--- config.mk ---
export PLATFORM = ihp-sg13g2
export DESIGN_NAME = inst_fetch
export DESIGN_NICKNAME = d
export VERILOG_FILES = /design/src/rtl/inst_fetch.sv
export SDC_FILE = /design/constraint.sdc
export NUM_CORES = 1
export LEC_CHECK = 0
export BUFFER_PORTS_ARGS = -buffer_cell sg13g2_buf_2
export CAP_MARGIN = 0
export CORE_ASPECT_RATIO = 0.6
export CORE_UTILIZATION = 53
export DETAILED_ROUTE_END_ITERATION = 8
export GPL_ROUTABILITY_DRIVEN = 0
export PLACE_DENSITY = 0.72
export SYNTH_ARGS = -nofsm -noshare
export SYNTH_HDL_FRONTEND = slang
export SYNTH_SLANG_ARGS = --single-unit
--- constraint.sdc ---
create_clock -name CLK -period 8.3 [get_ports CLK]
set_clock_uncertainty 0.15 [all_clocks]
set_input_delay 1.66 -clock CLK [delete_from_list [all_inputs] [get_ports CLK]]
set_output_delay 1.66 -clock CLK [all_outputs]
set_load 0.005 [all_outputs]
--- src/rtl/inst_fetch.sv ---
// inst_fetch: instruction fetch unit with a small {word, address} queue.
//
// A fetch-address register FA walks sequentially through instruction memory
// one 32-bit word at a time. Fetched words land in a queue whose head is
// presented to the control unit as Inst/PC. The control unit consumes the
// head with PC_SEL (hold, advance, branch, register jump). A redirect flushes
// the queue and retargets FA.
//
// Ports:
//   CLK        in   clock, all state on posedge
//   Reset      in   synchronous active-low reset
//   PC_SEL     in   [1:0] 00 hold, 01 advance, 10 branch, 11 register jump
//   PC_MUX     in   branch source for PC_SEL=10: 1 = PC + (K<<2), 0 = A
//   K          in   [63:0] branch word offset
//   A          in   [63:0] absolute target from the register file
//   mem_req    out  instruction memory read request
//   mem_addr   out  [63:0] byte address of the request
//   mem_ack    in   read complete, mem_rdata valid in the same cycle
//   mem_rdata  in   [31:0] fetched instruction word
//   Inst       out  [31:0] head instruction
//   Inst_valid out  head instruction is valid
//   PC         out  [63:0] byte address of Inst
//
// Build option:
//   INST_FETCH_PREFETCH_EN  2-entry queue with fetch-ahead; otherwise 1 entry.
//
// state | meaning
// IDLE  | no request outstanding; waiting for a free queue slot
// REQ   | mem_req held at mem_addr until mem_ack

module inst_fetch (
  input  logic        CLK,
  input  logic        Reset,
  input  logic [1:0]  PC_SEL,
  input  logic        PC_MUX,
  input  logic [63:0] K,
  input  logic [63:0] A,
  output logic        mem_req,
  output logic [63:0] mem_addr,
  input  logic        mem_ack,
  input  logic [31:0] mem_rdata,
  output logic [31:0] Inst,
  output logic        Inst_valid,
  output logic [63:0] PC
);

`ifdef INST_FETCH_PREFETCH_EN
  localparam logic [1:0] DEPTH = 2'd2;
`else
  localparam logic [1:0] DEPTH = 2'd1;
`endif

  typedef enum logic {IDLE = 1'b0, REQ = 1'b1} state_t;

  state_t      state_q, state_d;
  logic [63:0] fa_q, fa_d;
  logic        discard_q, discard_d;
  logic [63:0] mem_addr_q, mem_addr_d;
  logic [1:0]  count_q, count_d;
  logic [31:0] word0_q, word0_d, word1_q, word1_d;
  logic [63:0] addr0_q, addr0_d, addr1_q, addr1_d;

  logic        consume, redirect, pop, ack, accept;
  logic [63:0] target;
  logic [1:0]  base;

  always_comb begin
    consume  = (count_q != 2'd0) && (PC_SEL != 2'b00);
    redirect = consume && PC_SEL[1];
    pop      = consume && (PC_SEL == 2'b01);
    target   = (PC_SEL == 2'b10 && PC_MUX) ? addr0_q + (K << 2) : A;
    ack      = (state_q == REQ) && mem_ack;
    // A returning word is dropped if it belongs to a pre-redirect request or
    // if a redirect lands on the same edge.
    accept   = ack && !discard_q && !redirect;

    word0_d = word0_q;
    addr0_d = addr0_q;
    word1_d = word1_q;
    addr1_d = addr1_q;
    if (pop) begin
      word0_d = word1_q;
      addr0_d = addr1_q;
    end
    // occupancy after the pop, i.e. the slot a push lands in
    base = count_q - {1'b0, pop};
    if (accept) begin
      if (base == 2'd0) begin
        word0_d = mem_rdata;
        addr0_d = fa_q;
      end else begin
        word1_d = mem_rdata;
        addr1_d = fa_q;
      end
    end
    count_d = redirect ? 2'd0 : base + {1'b0, accept};
    fa_d    = redirect ? target : (accept ? fa_q + 64'd4 : fa_q);

    // A redirect while a request is in flight cannot abort the handshake,
    // so the response is marked for discard instead.
    discard_d = discard_q;
    if (ack) begin
      discard_d = 1'b0;
    end else if (redirect && state_q == REQ) begin
      discard_d = 1'b1;
    end

    // On ack the next request chains straight from REQ when a slot is still
    // free, which is what lets the 2-entry build sustain one word per cycle.
    state_d    = state_q;
    mem_addr_d = mem_addr_q;
    if (state_q == IDLE || ack) begin
      if (count_d < DEPTH) begin
        state_d    = REQ;
        mem_addr_d = fa_d;
      end else begin
        state_d    = IDLE;
      end
    end
  end

  always_ff @(posedge CLK) begin
    if (!Reset) begin
      state_q    <= IDLE;
      fa_q       <= 64'd0;
      discard_q  <= 1'b0;
      mem_addr_q <= 64'd0;
      count_q    <= 2'd0;
      word0_q    <= 32'd0;
      addr0_q    <= 64'd0;
      word1_q    <= 32'd0;
      addr1_q    <= 64'd0;
    end else begin
      state_q    <= state_d;
      fa_q       <= fa_d;
      discard_q  <= discard_d;
      mem_addr_q <= mem_addr_d;
      count_q    <= count_d;
      word0_q    <= word0_d;
      addr0_q    <= addr0_d;
      word1_q    <= word1_d;
      addr1_q    <= addr1_d;
    end
  end

  assign mem_req    = (state_q == REQ);
  assign mem_addr   = mem_addr_q;
  assign Inst       = word0_q;
  assign PC         = addr0_q;
  assign Inst_valid = (count_q != 2'd0);

endmodule
==> qor.yml, run 1 <==
status: "completed"
hold_end: "mem_addr[19]$_SDFFE_PN0P_"
relSlewSlack_pct: 74.2
core_area_um2: 70100
timing.rr.end: "fa_q[63]$_SDFF_PN0_"
finalCritPeriodShare_pct: 54.4
die-area_um2: 91300
gr-max-usage-layer: "Metal2"
synth_top_flop_cell: "dfrbpq_1"
worstRegToRegCells: 15
cts_setup_buffers: 0
r2r-start: "mem_req$_SDFFE_PN0P_"
syn_inst: 2635
gr-total-overflow: 0
vdd_drop_max_mv: 2.47
hold_start: "mem_addr[19]$_SDFFE_PN0P_"
synth_comb_area_leader: "simple AND/OR/NAND/NOR gates"
max_freq_mhz: 222
wirelength_mm: 89.7
grt_pass1_vias: 19000
tap_cells: 0
seq_area_frac_synth_pct: 42.3
drt_iter0_drc: 1085
cts_resized: 0
yosysWarnings: 1
fillerInstances: 3685
maxCapViolCount: 0
grt_max_degree: 9
placed_cells: 3153
use_metal3_pct: 20.5
initial_core_util_pct: 53.6
finalCriticalPeriod_ns: 4.51
synth_simple_gate_area_share_pct: 26.1
drc_errors: 0
fin_nets: 3371
slew_viol_final: 0
core.rowCount: 54
worstPathRequired_ns: 8.30
post_drt_wl_per_cell_um: 27.9
ys_seq_elements: 324
synth_cell_types: 35
min_path_cells: 2
drive_above_1_share_pct: 12.3
cts_root_buffer: "buf_16"
port_buffers: 325
antenna_found_initial: 0
syn-mean-instance-area_um2: 14.2
synth.area.mux_share_pct: 4.40
crit_type: "input port to flip-flop"
setup_tns_ns: 0
die_h_um: 241
fin_cells: 3211
cp-start-kind: "input port"
reg2reg_setup_slack_ns: 5.00
power.density_nw_per_um2: 94.4
yosys-top-cells-area: "dfrbpq_1, nor2_1, a21oi_1, nand2_1, buf_1"
yosysMostFrequentCell: "nor2_1"
clk_pin_slew_ns: 0.03
syn_to_final_growth_pct: 17.9
diodes: 0
dp_hpwl_mm: 72.9
netlist_area_um2: 37500
rsz0062_at_grt: "no"
clk_latency_ns: 0.28
cts_buffer_depth: 3
synthTopCellsByCount: "nor2_1, dfrbpq_1, nand2_1, buf_1, a21oi_1"
synth_compound_area_share_pct: 12.5
synth_top_area_share_pct: 42.3
min_path_type: "flip-flop to flip-flop"
viasPerCell: 5.89
endpoint_kind: "flip-flop"
cts_hold_buffers: 0
first_pass_iters: 5
die_x_um: 379
grt.metal4_usage_pct: 0.339
arrival_ns: 4.51
numCtsBuffers: 50
fanout_violations: 0
leakagePower_nw: 1840
cts_tree: "done"
grt_use_total_pct: 12.5
max_slew.worst_pin.slew_ns: 0.646
antenna_left: 0
yosys.area.top_type: "dfrbpq_1"
grt_pass1_wl_mm: 135
clock_sinks: 324
hold_viol_final: 0
critPathMaxFanout: 7
htreeDepth: 3
setup_viol: 0
num_vias: 18900
synth_xor_area_share_pct: 7.19
ioPinCount: 328
metal2_usage_pct: 30.1
## registers in the layout, summed over array words and instances (netlist names)
name,cells
Inst,32
word1_q,32
PC,64
count_q,2
mem_req,1
fa_q,64
discard_q,1
addr1_q,64
mem_addr,64
## kinds of logic after synthesis
kind of cell           Yosys count
XOR/XNOR                       186
AND/OR/NAND/NOR               1179
other                            1
flip-flops                     324
buffers and inverters          365
multiplexers                    91
AO/OA/AOI/OAI                  489
## power breakdown
part / internal (mW) / switching (mW)
sequential: 2.19 / 0.0482
combinational: 0.178 / 0.261
clock: 0.999 / 0.496
## worst max-delay path, stage by stage
cell      delay [ns]
buf_2           0.07
nand3b_1        0.34
nor2_2          0.21
nand2_2         0.13
nor4_2          0.29
and4_1          0.31
and4_1          0.28
and4_1          0.23
and4_1          0.23
nand4_1         0.21
nor2_2          0.12
nand2_2         0.07
xor2_1          0.14
nor2_2          0.05
o21ai_1         0.12
a21oi_2         0.04
## final cells by class
cell class                      count  area [um^2]  share of cell area [%]
Tie cell                          324         2350                    5.32
Multi-Input combinational cell   1945        18800                    42.6
Sequential cell                   324        15900                    35.9
Clock inverter                      1         10.9                  0.0246
Inverter                           44          240                   0.541
Clock buffer                       57         2590                    5.84
Timing Repair Buffer              516         4330                    9.80
## cell usage in the layout, fill, tap and decap left out, drive strengths merged, types with 55 or more instances in the layout
cell,instances
a21oi,256
and2,55
buf,573
dfrbpq,324
mux2,91
nand2,299
nand2b,108
nor2,352
nor2b,110
nor3,125
o21ai,166
tiehi,324
xnor2,104
xor2,82
## how the worst max path moves through the flow
| stage | from | to | cells after the start |
|---|---|---|---|
| floorplan | mem_ack | fa_q[63]$_SDFF_PN0_ | 19 |
| global placement | K[0] | mem_addr[56]$_SDFFE_PN0P_ | 16 |
| detailed placement | K[0] | mem_addr[56]$_SDFFE_PN0P_ | 16 |
| CTS | K[0] | mem_addr[56]$_SDFFE_PN0P_ | 16 |
| global route | K[0] | mem_addr[56]$_SDFFE_PN0P_ | 16 |
| finish | mem_ack | fa_q[63]$_SDFF_PN0_ | 16 |
## metal layers
metal   routed length, um  up-vias
Metal1                  -     9699
Metal2              46500     8720
Metal3              40200      476
Metal4               2980        2
Metal5                  6        -
## per-stage QoR
stage,hold WS (ns),util [%],worst slack (ns),power (mW),area [um^2]
after global routing,0.162,63.1,3.57,4.30,44200
final,0.139,63.1,3.79,4.18,44200
after floorplan,0.124,-,4.21,2.54,39900
after global placement,0.133,59.4,3.58,2.68,41600
after CTS,0.139,63.1,3.82,4.18,44200
after detailed placement,0.133,59.4,3.49,2.69,41600
Power figures use the tool's default switching activity.
==> run 2: changes to the inputs <==
- PLACE_DENSITY: 0.72 -> 0.75
- clock period: 8.3 -> 3.7 ns (I/O delays scaled with it)
==> run 2 against run 1 <==
- global-route usage rose by 0.085 points
- setup slack got worse by 3.6 ns
- clock power rose by 120%
- sequential power rose by 120%
- cell area grew 0.31%
- combinational power increased by 130%
- worst hold slack improved by 0.00072 ns
- cell count is 0.53% higher
- critical path type unchanged
- largest power group unchanged
==> qor.yml, run 2 (same netlist as run 1, synthesis figures left out) <==
hold_viol_final: 0
antenna_found_initial: 0
wl_metal4_mm: 3.87
antenna_left: 0
path_cells: "buf_2 > a22oi_1 > o21ai_1 > a21o_1 > a221oi_1 > or4_1 > a21oi_1 > or4_1 > o21ai_1 > a21oi_1 > or3_1 > a221oi_1 > nor2_1 > xnor2_1 > nor2_1 > o21ai_1"
setup_tns_ns: 0
setup_viol: 0
clk_latency_ns: 0.28
syn_to_final_growth_pct: 18.2
gr-total-overflow: 0
max_stage_delay_ns: 0.31
finalCritPeriodShare_pct: 93.8
grt_pass1_wl_mm: 136
max_slew.worst_pin.slew_ns: 0.515
status: "completed"
port_buffers: 325
core.rowCount: 54
fanout_violations: 0
relSlewSlack_pct: 79.5
crit_type: "input port to flip-flop"
vdd_drop_max_mv: 3.21
sw_frac_of_total_pct: 19.4
cts_resized: 0
cp_slowest_cell: "a221oi_1"
arrival_ns: 3.48
final_common_cell: "nor2_1"
post_drt_wl_per_cell_um: 28.0
grt_max_degree: 9
cts_root_buffer: "buf_16"
holdWs_ns: 0.140
die_h_um: 241
clock_sinks: 324
fin_area_um2: 44400
utilization_pct: 63.3
reg2reg_setup_slack_ns: 0.53
dp_hpwl_mm: 73.6
drt-metal2-wl_mm: 46.2
min_path_type: "flip-flop to flip-flop"
wirelength_mm: 90.5
grt_use_total_pct: 12.6
clk_pin_slew_ns: 0.03
htreeDepth: 3
r2r-start: "PC[3]$_SDFF_PN0_"
p_int_mw: 7.56
p_seq_share_pct: 53.6
grt_pass1_vias: 19100
cts_hold_buffers: 0
critPathLaunch: "K[0]"
die-area_um2: 91300
final_cell_mix: "nor2_1, buf_2, dfrbpq_1, tiehi, nand2_1"
drt_iter0_drc: 1264
critPathMaxFanout: 4
power.density_nw_per_um2: 211
timing.rr.end: "mem_addr[63]$_SDFFE_PN0P_"
tap_cells: 0
initial_core_util_pct: 53.6
drc_errors: 0
pwr-share-clk_pct: 35.8
num_vias: 19200
fin_nets: 3388
fin_cells: 3228
path_common_cell: "o21ai_1"
power.switching_mw: 1.82
viasPerCell: 5.95
cts_setup_buffers: 0
ioPinCount: 328
worstPathRequired_ns: 3.71
numCtsBuffers: 50
wl_metal3_mm: 40.4
cts_tree: "done"
drive_above_1_share_pct: 12.4
finalCriticalPeriod_ns: 3.47
placed_cells: 3170
worstRegToRegCells: 15
combPwrFrac_pct: 10.6
cts_buffer_depth: 3
fillerInstances: 3663
leakagePower_nw: 1840
max_freq_mhz: 288
cp-start-kind: "input port"
core_area_um2: 70100
die_x_um: 379
diodes: 0
crit_path_end: "mem_addr[63]$_SDFFE_PN0P_"
first_pass_iters: 5
rsz0062_at_grt: "no"
slew_viol_final: 0
endpoint_kind: "flip-flop"
hold_start: "mem_addr[62]$_SDFFE_PN0P_"
dpl_cell_area_um2: 41800
maxCapViolCount: 0
run 2: cell types whose count changed in the layout (fill, tap and decap cells not counted), sizes merged:
cell,change
buf,+17
run 2: metal layers:
| metal | share of wire (%) | vias to the layer above | global-route usage, % |
|---|---|---|---|
| Metal3 | 45 | 600 | 20.6 |
| Metal2 | 51 | 8866 | 30.2 |
| Metal5 | 0.063 | - | 0 |
| Metal1 | - | 9731 | - |
| Metal4 | 4.3 | 8 | 0.534 |
run 2: stage by stage:
stage | setup WS, ns | power, mW
final | 0.229 | 9.38
after global routing | 0.0916 | 9.63
after CTS | 0.319 | 9.38
after detailed placement | 0.00307 | 6.04
after global placement | 0.0722 | 6.00
after floorplan | 0.535 | 5.69
run 2: area by class of cell:
type                            instances  area [um^2]  area share [%]
Clock buffer                           57         2590            5.83
Tie cell                              324         2350            5.30
Sequential cell                       324        15900            35.8
Inverter                               44          240           0.540
Clock inverter                          1         10.9          0.0245
Multi-Input combinational cell       1945        18800            42.5
Timing Repair Buffer                  533         4470            10.1
run 2: power groups by stage:
stage,combinational (mW),clock (mW),sequential (mW)
finish,0.993,3.36,5.03
detailed placement,0.972,0,5.07
global placement,0.945,0,5.06
floorplan,0.696,0,4.99
CTS,0.981,3.37,5.03
global route,1.10,3.50,5.04
run 2: worst max-delay path, delay by kind of cell:
kind / cells / cell delay, ns
xor gates and xnor gates: 1 / 0.10
AOI/OAI and AO/OA: 9 / 1.60
buffers and inverters: 1 / 0.08
and+or+nand+nor: 5 / 0.97
run 2: how the worst min path moves through the flow:
stage | cells past startpoint | slack [ns] | end
floorplan | 2 | 0.12 | mem_addr[45]$_SDFFE_PN0P_
global placement | 2 | 0.13 | mem_addr[62]$_SDFFE_PN0P_
detailed placement | 2 | 0.14 | mem_addr[44]$_SDFFE_PN0P_
CTS | 2 | 0.14 | mem_addr[62]$_SDFFE_PN0P_
global route | 2 | 0.15 | mem_addr[62]$_SDFFE_PN0P_
finish | 2 | 0.14 | mem_addr[62]$_SDFFE_PN0P_
==> run 3: changes to the inputs <==
- BUFFER_PORTS_ARGS: -buffer_cell sg13g2_buf_2 -> unset
- CORE_UTILIZATION: 53 -> 58
- DONT_BUFFER_PORTS: unset -> 1
==> run 3 against run 2 <==
- critical path depth is 1 lower
- combinational power fell by 18%
- routed wire length decreased by 4.2%
- fmax is 2.7% higher
- cell area fell by 6.8%
- register-to-register slack worse by 0.06 ns
- cell count fell by 10%
- via count shrank 5.6%
- flip-flop and latch count stayed put
- die area fell by 7.6%
- critical path type unchanged
- largest cell class unchanged
- largest power group unchanged
==> qor.yml, run 3 (same netlist as run 1, synthesis figures left out) <==
grt_pass1_wl_mm: 128
wirelength_mm: 86.7
num_vias: 18100
slew_viol_final: 0
antenna_found_initial: 0
relSlewSlack_pct: 79.6
syn_to_final_growth_pct: 10.2
crit_type: "input port to flip-flop"
hold_viol_final: 0
finalCriticalPeriod_ns: 3.38
die-area_um2: 84300
cts_resized: 0
fin_cells: 2891
antenna_left: 0
grt_use_total_pct: 13.0
rsz0062_at_grt: "no"
cp-start-kind: "input port"
r2r-start: "PC[16]$_SDFF_PN0_"
numCtsBuffers: 50
initial_core_util_pct: 59.4
max_slew.worst_pin.slew_ns: 0.511
drc_errors: 0
clock_sinks: 324
fillerInstances: 3203
cts_buffer_depth: 3
status: "completed"
critPathLaunch: "K[14]"
port_buffers: 0
endpoint_kind: "flip-flop"
cts_tree: "done"
setup_tns_ns: 0
wl_metal4_mm: 3.59
finalCritPeriodShare_pct: 91.3
setup_viol: 0
fin_nets: 3051
vdd_drop_max_mv: 12.1
arrival_ns: 3.38
drive_above_1_share_pct: 2.91
gr-total-overflow: 0
maxCapViolCount: 0
place_ws_ns: 0.0748
leakagePower_nw: 1570
cts_root_buffer: "buf_16"
clk_latency_ns: 0.28
worstPathRequired_ns: 3.70
cts_hold_buffers: 0
post_drt_wl_per_cell_um: 30.0
ioPinCount: 328
max_freq_mhz: 296
tap_cells: 0
dp_hpwl_mm: 70.3
grt_pass1_vias: 17500
drt-metal2-wl_mm: 44.3
core.rowCount: 51
die_h_um: 232
clk_pin_slew_ns: 0.03
placed_cells: 2833
fanout_violations: 0
power.density_nw_per_um2: 223
drt_iter0_drc: 1477
final_common_cell: "nor2_1"
min_path_type: "flip-flop to flip-flop"
final_cell_mix: "nor2_1, dfrbpq_1, tiehi"
fin_area_um2: 41400
setup_slack_ns: 0.320
utilization_pct: 65.5
htreeDepth: 3
wl_metal3_mm: 38.8
dpl_cell_area_um2: 38800
critPathMaxFanout: 5
viasPerCell: 6.27
highest_layer: "Metal5"
grt_max_degree: 44
first_pass_iters: 7
die_x_um: 363
diodes: 0
hold_start: "addr1_q[63]$_SDFFE_PN0P_"
cts_setup_buffers: 0
core_area_um2: 63200
run 3: final cells by class:
cell class | instances | area, um^2 | share of cell area (%)
Sequential cell | 324 | 15900 | 38.4
Clock buffer | 57 | 2590 | 6.25
Tie cell | 324 | 2350 | 5.68
Clock inverter | 1 | 10.9 | 0.0263
Multi-Input combinational cell | 1945 | 18800 | 45.5
Inverter | 44 | 240 | 0.579
Timing Repair Buffer | 196 | 1470 | 3.55
run 3: metrics by stage:
| stage | power [mW] | hold slack [ns] |
|---|---|---|
| final | 9.22 | 0.150 |
| after global placement | 5.85 | 0.139 |
| after detailed placement | 5.88 | 0.143 |
| after floorplan | 5.69 | 0.124 |
| after CTS | 9.22 | 0.152 |
| after global routing | 9.46 | 0.163 |
run 3: worst paths after layout:
check,endpoint,slack (ns),cells after the start
max,fa_q[63]$_SDFF_PN0_,0.32,15
min,addr1_q[63]$_SDFFE_PN0P_,0.15,2
max reg2reg,fa_q[63]$_SDFF_PN0_,0.47,15
min reg2reg,addr1_q[63]$_SDFFE_PN0P_,0.15,2
run 3: where the power goes:
| part | switching [mW] | internal, mW |
|---|---|---|
| clock | 1.12 | 2.24 |
| sequential | 0.131 | 4.92 |
| combinational | 0.500 | 0.310 |
| total | 1.75 | 7.47 |
run 3: critical path, stage by stage:
cell,delay (ns)
or2_1,0.10
a21o_1,0.16
or4_1,0.24
a221oi_1,0.29
or4_1,0.30
a21oi_1,0.24
or4_1,0.26
o21ai_1,0.21
a21oi_1,0.15
or3_1,0.18
a221oi_1,0.14
nor2_1,0.06
xnor2_1,0.10
nor2_1,0.12
a21oi_2,0.08
run 3: layer usage:
| layer | GRT usage, % | up-vias |
|---|---|---|
| Metal3 | 21.2 | 618 |
| Metal1 | - | 9066 |
| Metal2 | 31.7 | 8431 |
| Metal4 | 0.231 | 16 |
| Metal5 | 0 | - |
